[src/rtl/alu_seq_if.sv]
// alu_seq_if: request/result bundle between a requester and alu_seq.
//   start, op, a, b            requester -> ALU  (request: opcode and operands)
//   busy, acc_update, X,       ALU -> requester  (status, result strobe,
//   zero, carry                                   registered result and flags)
// Modports: master = requester side, slave = ALU side.
interface alu_seq_if #(
    parameter int WIDTH = 8
);
    logic             start;
    logic [2:0]       op;
    logic [WIDTH-1:0] a;
    logic [WIDTH-1:0] b;
    logic             busy;
    logic             acc_update;
    logic [WIDTH-1:0] X;
    logic             zero;
    logic             carry;

    modport master (output start, op, a, b,
                    input  busy, acc_update, X, zero, carry);
    modport slave  (input  start, op, a, b,
                    output busy, acc_update, X, zero, carry);
endinterface

[src/rtl/alu_seq.sv]
// alu_seq: multi-cycle ALU feeding the accumulator register.
// A start in IDLE captures op/a/b. Single-cycle ops go straight to DONE.
// MUL (op 111) runs WIDTH shift-add iterations in MULT and then enters DONE.
// DONE lasts one cycle and drives the acc_update strobe.
// Ports:
//   clk  - rising-edge clock
//   rst  - synchronous active-high reset; aborts any operation in flight
//   bus  - alu_seq_if.slave carrying the signals below
//          start, op, a, b    request inputs
//          busy, acc_update   status outputs
//          X, zero, carry     registered result and flags
// Build option: define MUL_EN to build the multiplier. When MUL_EN is not
// defined, op 111 passes a through with carry=0 on the single-cycle path.
module alu_seq #(
    parameter int WIDTH = 8
) (
    input logic     clk,
    input logic     rst,
    alu_seq_if.slave bus
);
    typedef enum logic [1:0] {
        IDLE = 2'd0,
        DONE = 2'd1
`ifdef MUL_EN
        , MULT = 2'd2
`endif
    } state_e;

    state_e           state_q, state_d;
    logic [WIDTH-1:0] x_q, x_d;
    logic             zero_q, zero_d;
    logic             carry_q, carry_d;

    // single-cycle datapath, evaluated directly on the request inputs
    logic [WIDTH-1:0] res;
    logic             res_c;
    logic [WIDTH:0]   sum, diff;

    always_comb begin
        sum   = {1'b0, bus.a} + {1'b0, bus.b};
        diff  = {1'b0, bus.a} - {1'b0, bus.b};
        res   = '0;
        res_c = 1'b0;
        case (bus.op)
            3'b000: begin res = sum[WIDTH-1:0];  res_c = sum[WIDTH];  end
            3'b001: begin res = diff[WIDTH-1:0]; res_c = diff[WIDTH]; end  // borrow
            3'b010: res = bus.a & bus.b;
            3'b011: res = bus.a | bus.b;
            3'b100: res = bus.a ^ bus.b;
            3'b101: begin res = bus.a << 1; res_c = bus.a[WIDTH-1]; end
            3'b110: begin res = bus.a >> 1; res_c = bus.a[0];       end
            3'b111: res = bus.a;  // pass-through when no multiplier is built
        endcase
    end

`ifdef MUL_EN
    localparam int CW = (WIDTH > 1) ? $clog2(WIDTH) : 1;
    localparam logic [CW-1:0] LAST = CW'(WIDTH - 1);

    logic [CW-1:0]      cnt_q, cnt_d;
    logic [2*WIDTH-1:0] mcand_q, mcand_d;   // a, shifted left once per iteration
    logic [WIDTH-1:0]   mplier_q, mplier_d; // b, consumed LSB first
    logic [2*WIDTH-1:0] prod_q, prod_d;
    logic [2*WIDTH-1:0] acc_sum;

    always_comb acc_sum = prod_q + (mplier_q[0] ? mcand_q : '0);
`endif

    always_comb begin
        state_d = state_q;
        x_d     = x_q;
        zero_d  = zero_q;
        carry_d = carry_q;
`ifdef MUL_EN
        cnt_d    = cnt_q;
        mcand_d  = mcand_q;
        mplier_d = mplier_q;
        prod_d   = prod_q;
`endif
        case (state_q)
            IDLE: begin
                if (bus.start) begin
`ifdef MUL_EN
                    if (bus.op == 3'b111) begin
                        state_d  = MULT;
                        cnt_d    = '0;
                        mcand_d  = {{WIDTH{1'b0}}, bus.a};
                        mplier_d = bus.b;
                        prod_d   = '0;
                    end else
`endif
                    begin
                        state_d = DONE;
                        x_d     = res;
                        zero_d  = (res == '0);
                        carry_d = res_c;
                    end
                end
            end
`ifdef MUL_EN
            MULT: begin
                prod_d   = acc_sum;
                mcand_d  = mcand_q << 1;
                mplier_d = mplier_q >> 1;
                cnt_d    = cnt_q + 1'b1;
                if (cnt_q == LAST) begin
                    // final partial product lands in X directly, no extra cycle
                    state_d = DONE;
                    x_d     = acc_sum[WIDTH-1:0];
                    zero_d  = (acc_sum[WIDTH-1:0] == '0);
                    carry_d = |acc_sum[2*WIDTH-1:WIDTH];
                end
            end
`endif
            DONE:    state_d = IDLE;  // any start seen here is dropped
            default: state_d = IDLE;
        endcase
    end

    always_ff @(posedge clk) begin
        if (rst) begin
            state_q <= IDLE;
            x_q     <= '0;
            zero_q  <= 1'b0;
            carry_q <= 1'b0;
`ifdef MUL_EN
            cnt_q    <= '0;
            mcand_q  <= '0;
            mplier_q <= '0;
            prod_q   <= '0;
`endif
        end else begin
            state_q <= state_d;
            x_q     <= x_d;
            zero_q  <= zero_d;
            carry_q <= carry_d;
`ifdef MUL_EN
            cnt_q    <= cnt_d;
            mcand_q  <= mcand_d;
            mplier_q <= mplier_d;
            prod_q   <= prod_d;
`endif
        end
    end

    assign bus.busy       = (state_q != IDLE);
    assign bus.acc_update = (state_q == DONE);
    assign bus.X          = x_q;
    assign bus.zero       = zero_q;
    assign bus.carry      = carry_q;
endmodule

[src/flat_wrapper.sv]
// flat-port wrapper written by rule: the top's interface ports become plain ports
module alu_seq_flat 
#(
    parameter int WIDTH = 8
)
  (clk, rst, bus_start, bus_op, bus_a, bus_b, bus_busy, bus_acc_update, bus_X, bus_zero, bus_carry);
  alu_seq_if #(.WIDTH(WIDTH)) bus_i ();
  input logic clk;
  input logic rst;
  input wire logic [$bits(bus_i.start)-1:0] bus_start;
  input wire logic [$bits(bus_i.op)-1:0] bus_op;
  input wire logic [$bits(bus_i.a)-1:0] bus_a;
  input wire logic [$bits(bus_i.b)-1:0] bus_b;
  output wire logic [$bits(bus_i.busy)-1:0] bus_busy;
  output wire logic [$bits(bus_i.acc_update)-1:0] bus_acc_update;
  output wire logic [$bits(bus_i.X)-1:0] bus_X;
  output wire logic [$bits(bus_i.zero)-1:0] bus_zero;
  output wire logic [$bits(bus_i.carry)-1:0] bus_carry;
  assign bus_i.start = bus_start;
  assign bus_i.op = bus_op;
  assign bus_i.a = bus_a;
  assign bus_i.b = bus_b;
  assign bus_busy = bus_i.busy;
  assign bus_acc_update = bus_i.acc_update;
  assign bus_X = bus_i.X;
  assign bus_zero = bus_i.zero;
  assign bus_carry = bus_i.carry;
  alu_seq #(.WIDTH(WIDTH)) u_core (.clk(clk), .rst(rst), .bus(bus_i));
endmodule
[config.mk]
export PLATFORM = asap7
export DESIGN_NAME = alu_seq_flat
export DESIGN_NICKNAME = d
export VERILOG_FILES = /design/src/rtl/alu_seq_if.sv /design/src/rtl/alu_seq.sv /design/src/flat_wrapper.sv
export SDC_FILE = /design/constraint.sdc
export NUM_CORES = 1
export LEC_CHECK = 0
export ABC_AREA = 1
export BUFFER_PORTS_ARGS = -buffer_cell BUFx2_ASAP7_75t_R
export CORE_MARGIN = 2
export CORE_UTILIZATION = 44
export CORNER = TC
export CTS_CLUSTER_DIAMETER = 15
export DETAILED_ROUTE_END_ITERATION = 8
export GPL_ROUTABILITY_DRIVEN = 0
export GPL_TIMING_DRIVEN = 0
export MAX_ROUTING_LAYER = M5
export PLACE_DENSITY = 0.65
export SYNTH_ARGS = -nofsm -noshare
export SYNTH_HDL_FRONTEND = slang
export SYNTH_SLANG_ARGS = --single-unit
[constraint.sdc]
# times in ps, capacitances in fF
create_clock -name clk -period 617 [get_ports clk]
set_input_delay 61.7 -clock clk [delete_from_list [all_inputs] [get_ports clk]]
set_output_delay 61.7 -clock clk [all_outputs]
set_load 1 [all_outputs]
==> results by group, run 1 <==
CTS
  • Root Driver: BUFx2
  • Clk Latency, worst-skew pair: 39 ps
  • Htree depth: 1
  • Clock Pin Slew Worst Setup and Hold Paths: 20 ps
  • CTS buffer count: 3
  • Post-CTS Hold Buffers: 0
  • Postcts setup bufs: 0
  • TritonCTS clock tree: done
  • Max clock buf depth: 2
  • Post-CTS sizing: 0
  • TritonCTS Sinks: 11

Synthesis
  • Ys flop type: DFFHQNx1
  • Post-synth cell types: 36
  • Cells after Synth: 280
  • FF+latch count, synth: 11
  • Avg Cell Area, Syn: 0.111 um^2
  • Mapped cell area: 31.1 um^2
  • Register area share after synthesis: 0.103
  • Share of synthesized flip-flops with an asynchronous set or reset: 0
  • Cell taking the most area after synthesis: NAND2x1
  • Total number of yosys warnings: 1
  • Mapped Nets: 305
  • Synth area leaders: NAND2x1, DFFHQNx1, NOR2x1
  • Post-synth top area share: 0.121

GRT
  • Number of global-route vias before repair: 2048
  • First-pass GRT wire length: 955 um
  • Largest net degree at the start of global routing: 11
  • Grt ovf: 0
  • GRT Util Overall: 0.0609

Detailed routing
  • Vias: 2151
  • Final WL: 577 um
  • WL/cell: 1.56 um
  • M4 WL: 36 um
  • Drt first pass iters: 3
  • Post-route DRC violation count: 0
  • M3 routed WL: 266 um
  • Initial DRC count: 32
  • Vias/cell: 5.83
  • Detail Route Antenna Nets: 0
  • Routed M2 length: 248 um

Power
  • Flop pwr share: 0.257
  • Switch share: 0.438
  • Pint: 52.9 uW
  • Clock power share: 0.140
  • VDD IR max: 0.000650 V
  • Lkg Pwr: 26.2 nW
  • Net Sw Power: 41.2 uW
  • Overall Power: 94.1 uW
  • PD cells: 2690 mW/mm^2
  • Comb pwr share: 0.602

Critical path
  • Crit path DAT: 373 ps
  • Cell count of the worst reg-to-reg path: 10
  • R2r setup slk: 371 ps
  • Crit path launch type: input pin
  • Critical Path End Type: flip-flop
  • Reg2reg start: u_core.state_q[0]
  • CP required: 650 ps
  • WS Path Type: in -> reg
  • Crit path max fanout: 6
  • RR Endpoint: u_core.bus.zero

STA
  • Final Hold Fails: 0
  • Fin crit period: 340 ps
  • RSZ-0062 raised after global routing: no
  • Pins Over Slew Limit: 0
  • Worst Slack Setup Final: 277 ps
  • Tightest Pin Transition: 71.6 ps
  • # setup viols final: 0
  • TNS Setup: 0 ps
  • Relative slew slack: 0.776
  • Fmax: 2940 MHz
  • Final period util: 0.551
  • Clock Skew: 1.87 ps

Place
  • Setup WS pre-CTS: 233 ps
  • Detailed placement HPWL: 522 um
  • Port Buffer Count: 25
  • Post-DP Area: 34.6 um^2

Min path
  • Worst hold-check path type: in -> reg
  • Hold endpoint: u_core.bus.X[3]
  • Min-delay src: rst
  • Hold path cells: 3

Finish
  • Fill cells: 416
  • Ant diodes: 0
  • Layout Nets: 335
  • Finished layout cell area: 34.9 um^2
  • Syn-to-layout area delta: 12.4%
  • Share of post-route cells with drive strength above 1: 0.317

Floorplan
  • I/O Pins: 34
  • Core Rows: 30
  • CORE AREA: 67.4 um^2
  • Die X: 12.4 um
  • Vert. Die Dim: 12.4 um
  • Die area: 154 um^2
  • Initial core utilization: 0.461

Flow run
  • Max-Cap Viols: 0

Status
  • Status: finished, final reports clean
[registers in the layout, summed over array words and instances (netlist names)]
name and flops:
u_core.bus.X 8, u_core.bus.zero 1, u_core.bus.carry 1, u_core.state_q 1
[metrics by stage]
step,cells,hold slack (ps),util
final,369,44.7,0.518
after global routing,369,44.7,0.518
after detailed placement,365,58.5,0.514
after CTS,369,44.5,0.518
after floorplan,280,56.5,-
after global placement,365,58.5,0.514
[layout make-up]
type	count	area [um^2]	share of cell area
Multi-Input combinational cell	207	23.5	0.674
Timing Repair Buffer	25	1.82	0.0522
Buffer	13	1.88	0.0539
Inverter	49	2.42	0.0693
Tap cell	60	1.75	0.0501
Clock buffer	4	0.292	0.00835
Sequential cell	11	3.21	0.0919
[layout by cell type (no fill, tap or decap), drive strengths merged]
master	count
INV	49
NAND2	47
BUF	42
NOR2	41
AOI21	19
OAI21	18
AND2	13
DFFHQN	11
NOR3	10
AO21	8
NAND3	8
OA21	8
XOR2	6
AND3	5
XNOR2	5
AOI22	4
AOI211	4
FA	3
OAI22	2
OA22	2
MAJ	1
OA211	1
AOI221	1
AO32	1
[cell usage after synthesis, drive strengths merged (2+ instances only)]
cell	n
OA22	2
BUF	13
DFFHQN	11
AOI22	4
AND3	5
NOR3	10
AND2	13
OAI21	18
AOI21	19
AOI211	4
NAND3	8
XOR2	6
OAI22	2
NOR2	41
XNOR2	5
AO21	8
OA21	8
INV	49
FA	3
NAND2	47
[cell families (layout without fill, tap and decap cells)]
group                      count (synthesis)  count (layout)  synth area share
and+or+nand+nor                          124             124             0.414
DFF                                       11              11             0.103
buffers and inverters                     62              91             0.138
xor gates and xnor gates                  11              11            0.0577
AOI/OAI and AO/OA                         68              68             0.262
adders and majority gates                  4               4            0.0244
[power by group through the flow]
stage	logic [mW]	clock network [mW]	registers, mW
finish	0.0566	0.0132	0.0242
global route	0.0598	0.0140	0.0243
CTS	0.0572	0.0134	0.0242
detailed placement	0.0571	0	0.0250
global placement	0.0569	0	0.0250
floorplan	0.0478	0	0.0249
[worst max path at each step]
stage,startpoint,to,depth (start not counted),slack (ps)
after detailed placement,bus_b[1],u_core.bus.zero,15,233
after global routing,bus_b[1],u_core.bus.zero,15,259
final,bus_b[1],u_core.bus.zero,15,277
after floorplan,bus_a[0],u_core.bus.zero,15,277
after global placement,bus_b[1],u_core.bus.zero,15,236
after CTS,bus_b[1],u_core.bus.zero,15,275
[routing by layer]
metal,global-route usage,part of all wire
M6,-,0
M7,-,0
M4,0.0110,0.062
M3,0.0902,0.46
M5,0.0150,0.043
M2,0.111,0.43
[critical path: stages]
cell      delay [ps]
BUFx2             28
NAND2x1           25
AOI21x1           15
OAI21x1           24
INVx1             18
FAx1              41
INVx1             13
AND3x1            26
AOI211x1          12
NAND2x1           20
NOR2x1            19
NAND2x1           21
NOR3x1            17
NAND3x1           17
AOI21x1           12
(Power assumes the default switching activity.)
==> run 2: changes to the inputs <==
--- a/config.mk
+++ b/config.mk
@@ -5,7 +5,7 @@
 export SDC_FILE = /design/constraint.sdc
 export NUM_CORES = 1
 export LEC_CHECK = 0
-export ABC_AREA = 1
+export ABC_AREA = 0
 export BUFFER_PORTS_ARGS = -buffer_cell BUFx2_ASAP7_75t_R
 export CORE_MARGIN = 2
 export CORE_UTILIZATION = 44
@@ -15,7 +15,7 @@
 export GPL_ROUTABILITY_DRIVEN = 0
 export GPL_TIMING_DRIVEN = 0
 export MAX_ROUTING_LAYER = M5
-export PLACE_DENSITY = 0.65
+export PLACE_DENSITY = 0.66
 export SYNTH_ARGS = -nofsm -noshare
 export SYNTH_HDL_FRONTEND = slang
 export SYNTH_SLANG_ARGS = --single-unit
==> constraint.sdc (replaced) <==
# times in ps, capacitances in fF
create_clock -name clk -period 350 [get_ports clk]
set_input_delay 35 -clock clk [delete_from_list [all_inputs] [get_ports clk]]
set_output_delay 35 -clock clk [all_outputs]
set_load 1 [all_outputs]
==> run 2 against run 1 <==
Net effect: wire length grew 14%; total power up 80%; area after synthesis shrank 3.7%; sequential power is 75% higher.
==> results by group, run 2 <==
Status
  • Status: finished, final reports clean

Min path
  • Worst hold-check path type: in -> reg

CTS
  • Htree depth: 1
  • TritonCTS clock tree: done
  • Root Driver: BUFx2
  • CTS buffer count: 3
  • Clk Latency, worst-skew pair: 40 ps
  • Post-CTS sizing: 0
  • Postcts setup bufs: 0
  • Clock Pin Slew Worst Setup and Hold Paths: 21 ps
  • TritonCTS Sinks: 11
  • Max clock buf depth: 2
  • Post-CTS Hold Buffers: 0

Finish
  • Share of post-route cells with drive strength above 1: 0.475
  • Fill cells: 362
  • Ant diodes: 0
  • Register Area: 3.21 um^2
  • Max reg flops: 8
  • Syn-to-layout area delta: 12.2%
  • Multi-input logic area: 22.5 um^2
  • Layout Nets: 302
  • Commonest cells after routing, fill and taps aside: BUFx2, INVx1, AO21x1, AND2x2, NAND2x1
  • Commonest non-fill, non-tap cell in the layout: BUFx2
  • Finished layout cell area: 33.6 um^2

Place
  • Setup WS pre-CTS: -20.3 ps
  • Post-DP Area: 33.3 um^2
  • Detailed placement HPWL: 545 um
  • Port Buffer Count: 23

Synthesis
  • Cells after Synth: 249
  • FF+latch count, synth: 11
  • Share of synthesized flip-flops with an asynchronous set or reset: 0
  • Mapped Nets: 274
  • Synth area leaders: DFFHQNx1, AO21x1, AND2x2
  • Avg Cell Area, Syn: 0.120 um^2
  • Ys flop type: DFFHQNx1
  • Cell taking the most area after synthesis: DFFHQNx1
  • Register area share after synthesis: 0.107
  • Synth cell count leaders: INVx1, AO21x1, AND2x2, NAND2x1, OA21x2
  • Post-synth cell types: 45
  • Total number of yosys warnings: 1
  • Mapped cell area: 29.9 um^2
  • Count leader, synth: INVx1
  • Post-synth top area share: 0.107

Detailed routing
  • M3 routed WL: 308 um
  • Initial DRC count: 68
  • M4 WL: 57 um
  • Post-route DRC violation count: 0
  • WL/cell: 1.98 um
  • Detail Route Antenna Nets: 0
  • Vias: 2423
  • Highest metal used: M5
  • Vias/cell: 7.25
  • Drt first pass iters: 4
  • Routed M2 length: 270 um
  • Final WL: 660 um

STA
  • Final Hold Fails: 0
  • Tightest Pin Transition: 85.6 ps
  • Final period util: 0.944
  • Pins Over Slew Limit: 0
  • RSZ-0062 raised after global routing: no
  • Relative slew slack: 0.733
  • Fmax: 3030 MHz
  • Clock Skew: 2.17 ps
  • # setup viols final: 0
  • Fin crit period: 330 ps
  • TNS Setup: 0 ps
  • Worst Slack Setup Final: 19.7 ps
  • Final hold slack: 12.6 ps

GRT
  • Grt ovf: 0
  • Number of global-route vias before repair: 2167
  • Largest net degree at the start of global routing: 11
  • First-pass GRT wire length: 1040 um
  • GRT Util Overall: 0.0679

Critical path
  • CP required: 386 ps
  • CP Cell Sequence: BUFx4f, OR2x2, AO221x1, BUFx6f, FAx1, OR4x1, AND4x1, OA211x2, OA21x2, AND5x2, AO33x2
  • WS Path Type: in -> reg
  • Crit path max-delay cell type: FAx1
  • Critical Path End Type: flip-flop
  • Crit path DAT: 366 ps
  • Crit path launch type: input pin
  • Critical Path Max Stage Delay: 51 ps
  • Crit path max fanout: 10

Power
  • Net Sw Power: 63.7 uW
  • Comb pwr share: 0.607
  • Clock power share: 0.143
  • VDD IR max: 0.00114 V
  • Overall Power: 169 uW
  • Lkg Pwr: 25.4 nW
  • Pint: 105 uW
  • Switch share: 0.377
  • Flop pwr share: 0.251
  • PD cells: 5030 mW/mm^2

Flow run
  • Max-Cap Viols: 0

Floorplan
  • Die X: 12.2 um
  • I/O Pins: 34
  • Die area: 150 um^2
  • Vert. Die Dim: 12.2 um
  • Core Rows: 29
  • CORE AREA: 63.8 um^2
  • Initial core utilization: 0.468
## run 2: cell count changes in the layout (fill, tap and decap cells not counted), sizes merged, moves of 8 or more
cell | before | now
AO21 | 8 | 21
AOI21 | 19 | 0
BUF | 42 | 50
INV | 49 | 29
NAND2 | 47 | 15
NOR2 | 41 | 6
NOR3 | 10 | 2
OAI21 | 18 | 3
## run 2: cell families after synthesis
family	synth area share
flip-flops	0.107
XOR/XNOR	0.0804
buffers and inverters	0.141
AND/OR/NAND/NOR	0.241
adder cells (fa/ha/maj)	0.0512
AO/OA/AOI/OAI	0.379
## run 2: metal layers
layer  track usage  vias up
M1               -      952
M2           0.124     1319
M3           0.100      135
M4          0.0135       17
M5          0.0139        0
M6               -        0
M7               -        -
## run 2: worst max-delay path, delay by kind of cell
family | cells | cell delay [ps]
AOI/OAI and AO/OA | 4 | 125
and+or+nand+nor | 4 | 112
adders and majority gates | 1 | 51
buffers and inverters | 2 | 40
## run 2: path summary, 6_finish.rpt
| path | slack [ps] | end | from | cells after the start |
|---|---|---|---|---|
| max | 20 | u_core.bus.zero | bus_b[2] | 11 |
| min | 13 | u_core.bus.X[4] | rst | 2 |
| max reg2reg | 136 | u_core.bus.zero | u_core.state_q[0] | 5 |
| min reg2reg | 68 | u_core.bus.X[4] | u_core.bus.X[4] | 2 |
## run 2: metrics by stage
stage / utilization / instances
floorplan: - / 249
global placement: 0.521 / 330
detailed placement: 0.521 / 330
CTS: 0.526 / 334
global route: 0.526 / 334
finish: 0.526 / 334
## run 2: power groups by stage
stage	combinational [mW]	clock (mW)	sequential [mW]
after floorplan	0.0869	0	0.0436
after global placement	0.102	0	0.0437
after detailed placement	0.102	0	0.0438
after CTS	0.103	0.0242	0.0424
after global routing	0.107	0.0257	0.0424
final	0.102	0.0241	0.0423
## run 2: layout make-up
type                            instances  share of cell area
Buffer                                 23              0.0873
Clock buffer                            4             0.00869
Inverter                               29              0.0382
Multi-Input combinational cell        186               0.670
Sequential cell                        11              0.0956
Tap cell                               58              0.0504
Timing Repair Buffer                   23              0.0500
==> run 3: changes to the inputs <==
--- a/config.mk
+++ b/config.mk
@@ -16,6 +16,7 @@
 export GPL_TIMING_DRIVEN = 0
 export MAX_ROUTING_LAYER = M5
 export PLACE_DENSITY = 0.66
+export REMOVE_ABC_BUFFERS = 1
 export SYNTH_ARGS = -nofsm -noshare
 export SYNTH_HDL_FRONTEND = slang
 export SYNTH_SLANG_ARGS = --single-unit
==> constraint.sdc (replaced) <==
# times in ps, capacitances in fF
create_clock -name clk -period 390 [get_ports clk]
set_input_delay 39 -clock clk [delete_from_list [all_inputs] [get_ports clk]]
set_output_delay 39 -clock clk [all_outputs]
set_load 1 [all_outputs]
==> run 3 against run 2 <==
Net effect: hold slack better by 10 ps; setup slack better by 30 ps; sequential cell count did not move; die area unchanged; count of clock-buffer cells in the layout unchanged; largest power group unchanged; highest routed layer unchanged.
==> results by group, run 3 (synthesis gave the netlist of run 2 again) <==
Status
  • Status: finished, final reports clean

STA
  • Clock Skew: 1.82 ps
  • Final period util: 0.872
  • Pins Over Slew Limit: 0
  • RSZ-0062 raised after global routing: no
  • Fmax: 2940 MHz
  • Tightest Pin Transition: 112 ps
  • # setup viols final: 0
  • Fin crit period: 340 ps
  • Final Hold Fails: 0
  • Relative slew slack: 0.649
  • TNS Setup: 0 ps
  • Final hold slack: 22.9 ps

Finish
  • Layout Nets: 289
  • Syn-to-layout area delta: 4.87%
  • Ant diodes: 0
  • Commonest non-fill, non-tap cell in the layout: BUFx2
  • Max reg flops: 8
  • Share of post-route cells with drive strength above 1: 0.449
  • Commonest cells after routing, fill and taps aside: BUFx2, INVx1, AO21x1, AND2x2, NAND2x1

Detailed routing
  • M4 WL: 62 um
  • Detail Route Antenna Nets: 0
  • Drt first pass iters: 3
  • WL/cell: 2.02 um
  • Post-route DRC violation count: 0
  • Vias: 2330
  • Vias/cell: 7.26
  • Initial DRC count: 92
  • M3 routed WL: 302 um
  • Final WL: 647 um
  • Routed M2 length: 261 um

CTS
  • Post-CTS sizing: 0
  • Postcts setup bufs: 0
  • Clk Latency, worst-skew pair: 39 ps
  • Clock Pin Slew Worst Setup and Hold Paths: 20 ps
  • Root Driver: BUFx2
  • Htree depth: 1
  • Post-CTS Hold Buffers: 0
  • CTS buffer count: 3
  • TritonCTS clock tree: done
  • Max clock buf depth: 2
  • TritonCTS Sinks: 11

Floorplan
  • Initial core utilization: 0.468
  • Vert. Die Dim: 12.2 um
  • CORE AREA: 63.8 um^2
  • Core Rows: 29
  • Die area: 150 um^2
  • I/O Pins: 34
  • Die X: 12.2 um

GRT
  • Grt ovf: 0
  • First-pass GRT wire length: 1020 um
  • Largest net degree at the start of global routing: 24
  • Number of global-route vias before repair: 2081
  • GRT Util Overall: 0.0659

Critical path
  • Critical path depth: 10
  • CP Cell Sequence: BUFx2, AND3x1, AO221x1, FAx1, OR4x1, AND4x1, OA211x2, OA21x2, AND5x2, AO33x2
  • Crit path max fanout: 8
  • WS Path Type: in -> reg
  • CP required: 417 ps
  • Critical Path End Type: flip-flop
  • Top delay family on crit path: compound AO/OA/AOI/OAI gates
  • Cell count of the worst reg-to-reg path: 4
  • Critical path buffers and inverters: 1
  • Crit path launch type: input pin
  • Critical Path Max Stage Delay: 54 ps
  • Crit path max-delay cell type: FAx1
  • Crit path DAT: 367 ps

Place
  • Detailed placement HPWL: 512 um
  • Port Buffer Count: 33

Power
  • PD cells: 4600 mW/mm^2
  • VDD IR max: 0.00108 V
  • Lkg Pwr: 22.3 nW

Flow run
  • Max-Cap Viols: 0

Min path
  • Worst hold-check path type: in -> reg
  • Hold path cells: 2
## run 3: worst paths after layout
check	startpoint	to	slack, ps
worst min register to register	u_core.bus.X[2]	u_core.bus.X[2]	68
worst min-delay path	rst	u_core.bus.X[2]	23
worst max register to register	u_core.state_q[0]	u_core.bus.X[5]	145
worst max-delay path	bus_a[1]	u_core.bus.zero	50
## run 3: power by group
group | switching [mW] | leakage [nW] | internal [mW]
combinational | 0.0437 | 19.5 | 0.0413
sequential | 0.00131 | 2.48 | 0.0367
clock | 0.0107 | 0.273 | 0.0104
## run 3: routing by layer
layer / part of all wire / global-route usage / up-vias
M7: 0 / - / -
M2: 0.40 / 0.121 / 1270
M6: 0 / - / 0
M5: 0.031 / 0.0131 / 0
M1: - / - / 926
M3: 0.47 / 0.0944 / 120
M4: 0.096 / 0.0170 / 14
## run 3: final cells by class
type                       instances  area (um^2)
tap                               58         1.69
clock buffer                       4        0.292
inverter                          29         1.28
multi-input combinational        186         22.5
sequential                        11         3.21
fill                             364         32.5
timing repair buffer              33         2.41
## run 3: metrics by stage
step	setup slack (ps)	cell area (um^2)	cells	power (mW)	utilization
after global routing	43.0	31.4	321	0.150	0.491
after detailed placement	4.56	31.1	317	0.124	0.487
after CTS	52.4	31.4	321	0.144	0.491
after global placement	5.58	31.1	317	0.124	0.487
final	50.1	31.4	321	0.144	0.491
after floorplan	62.0	27.0	226	0.102	-
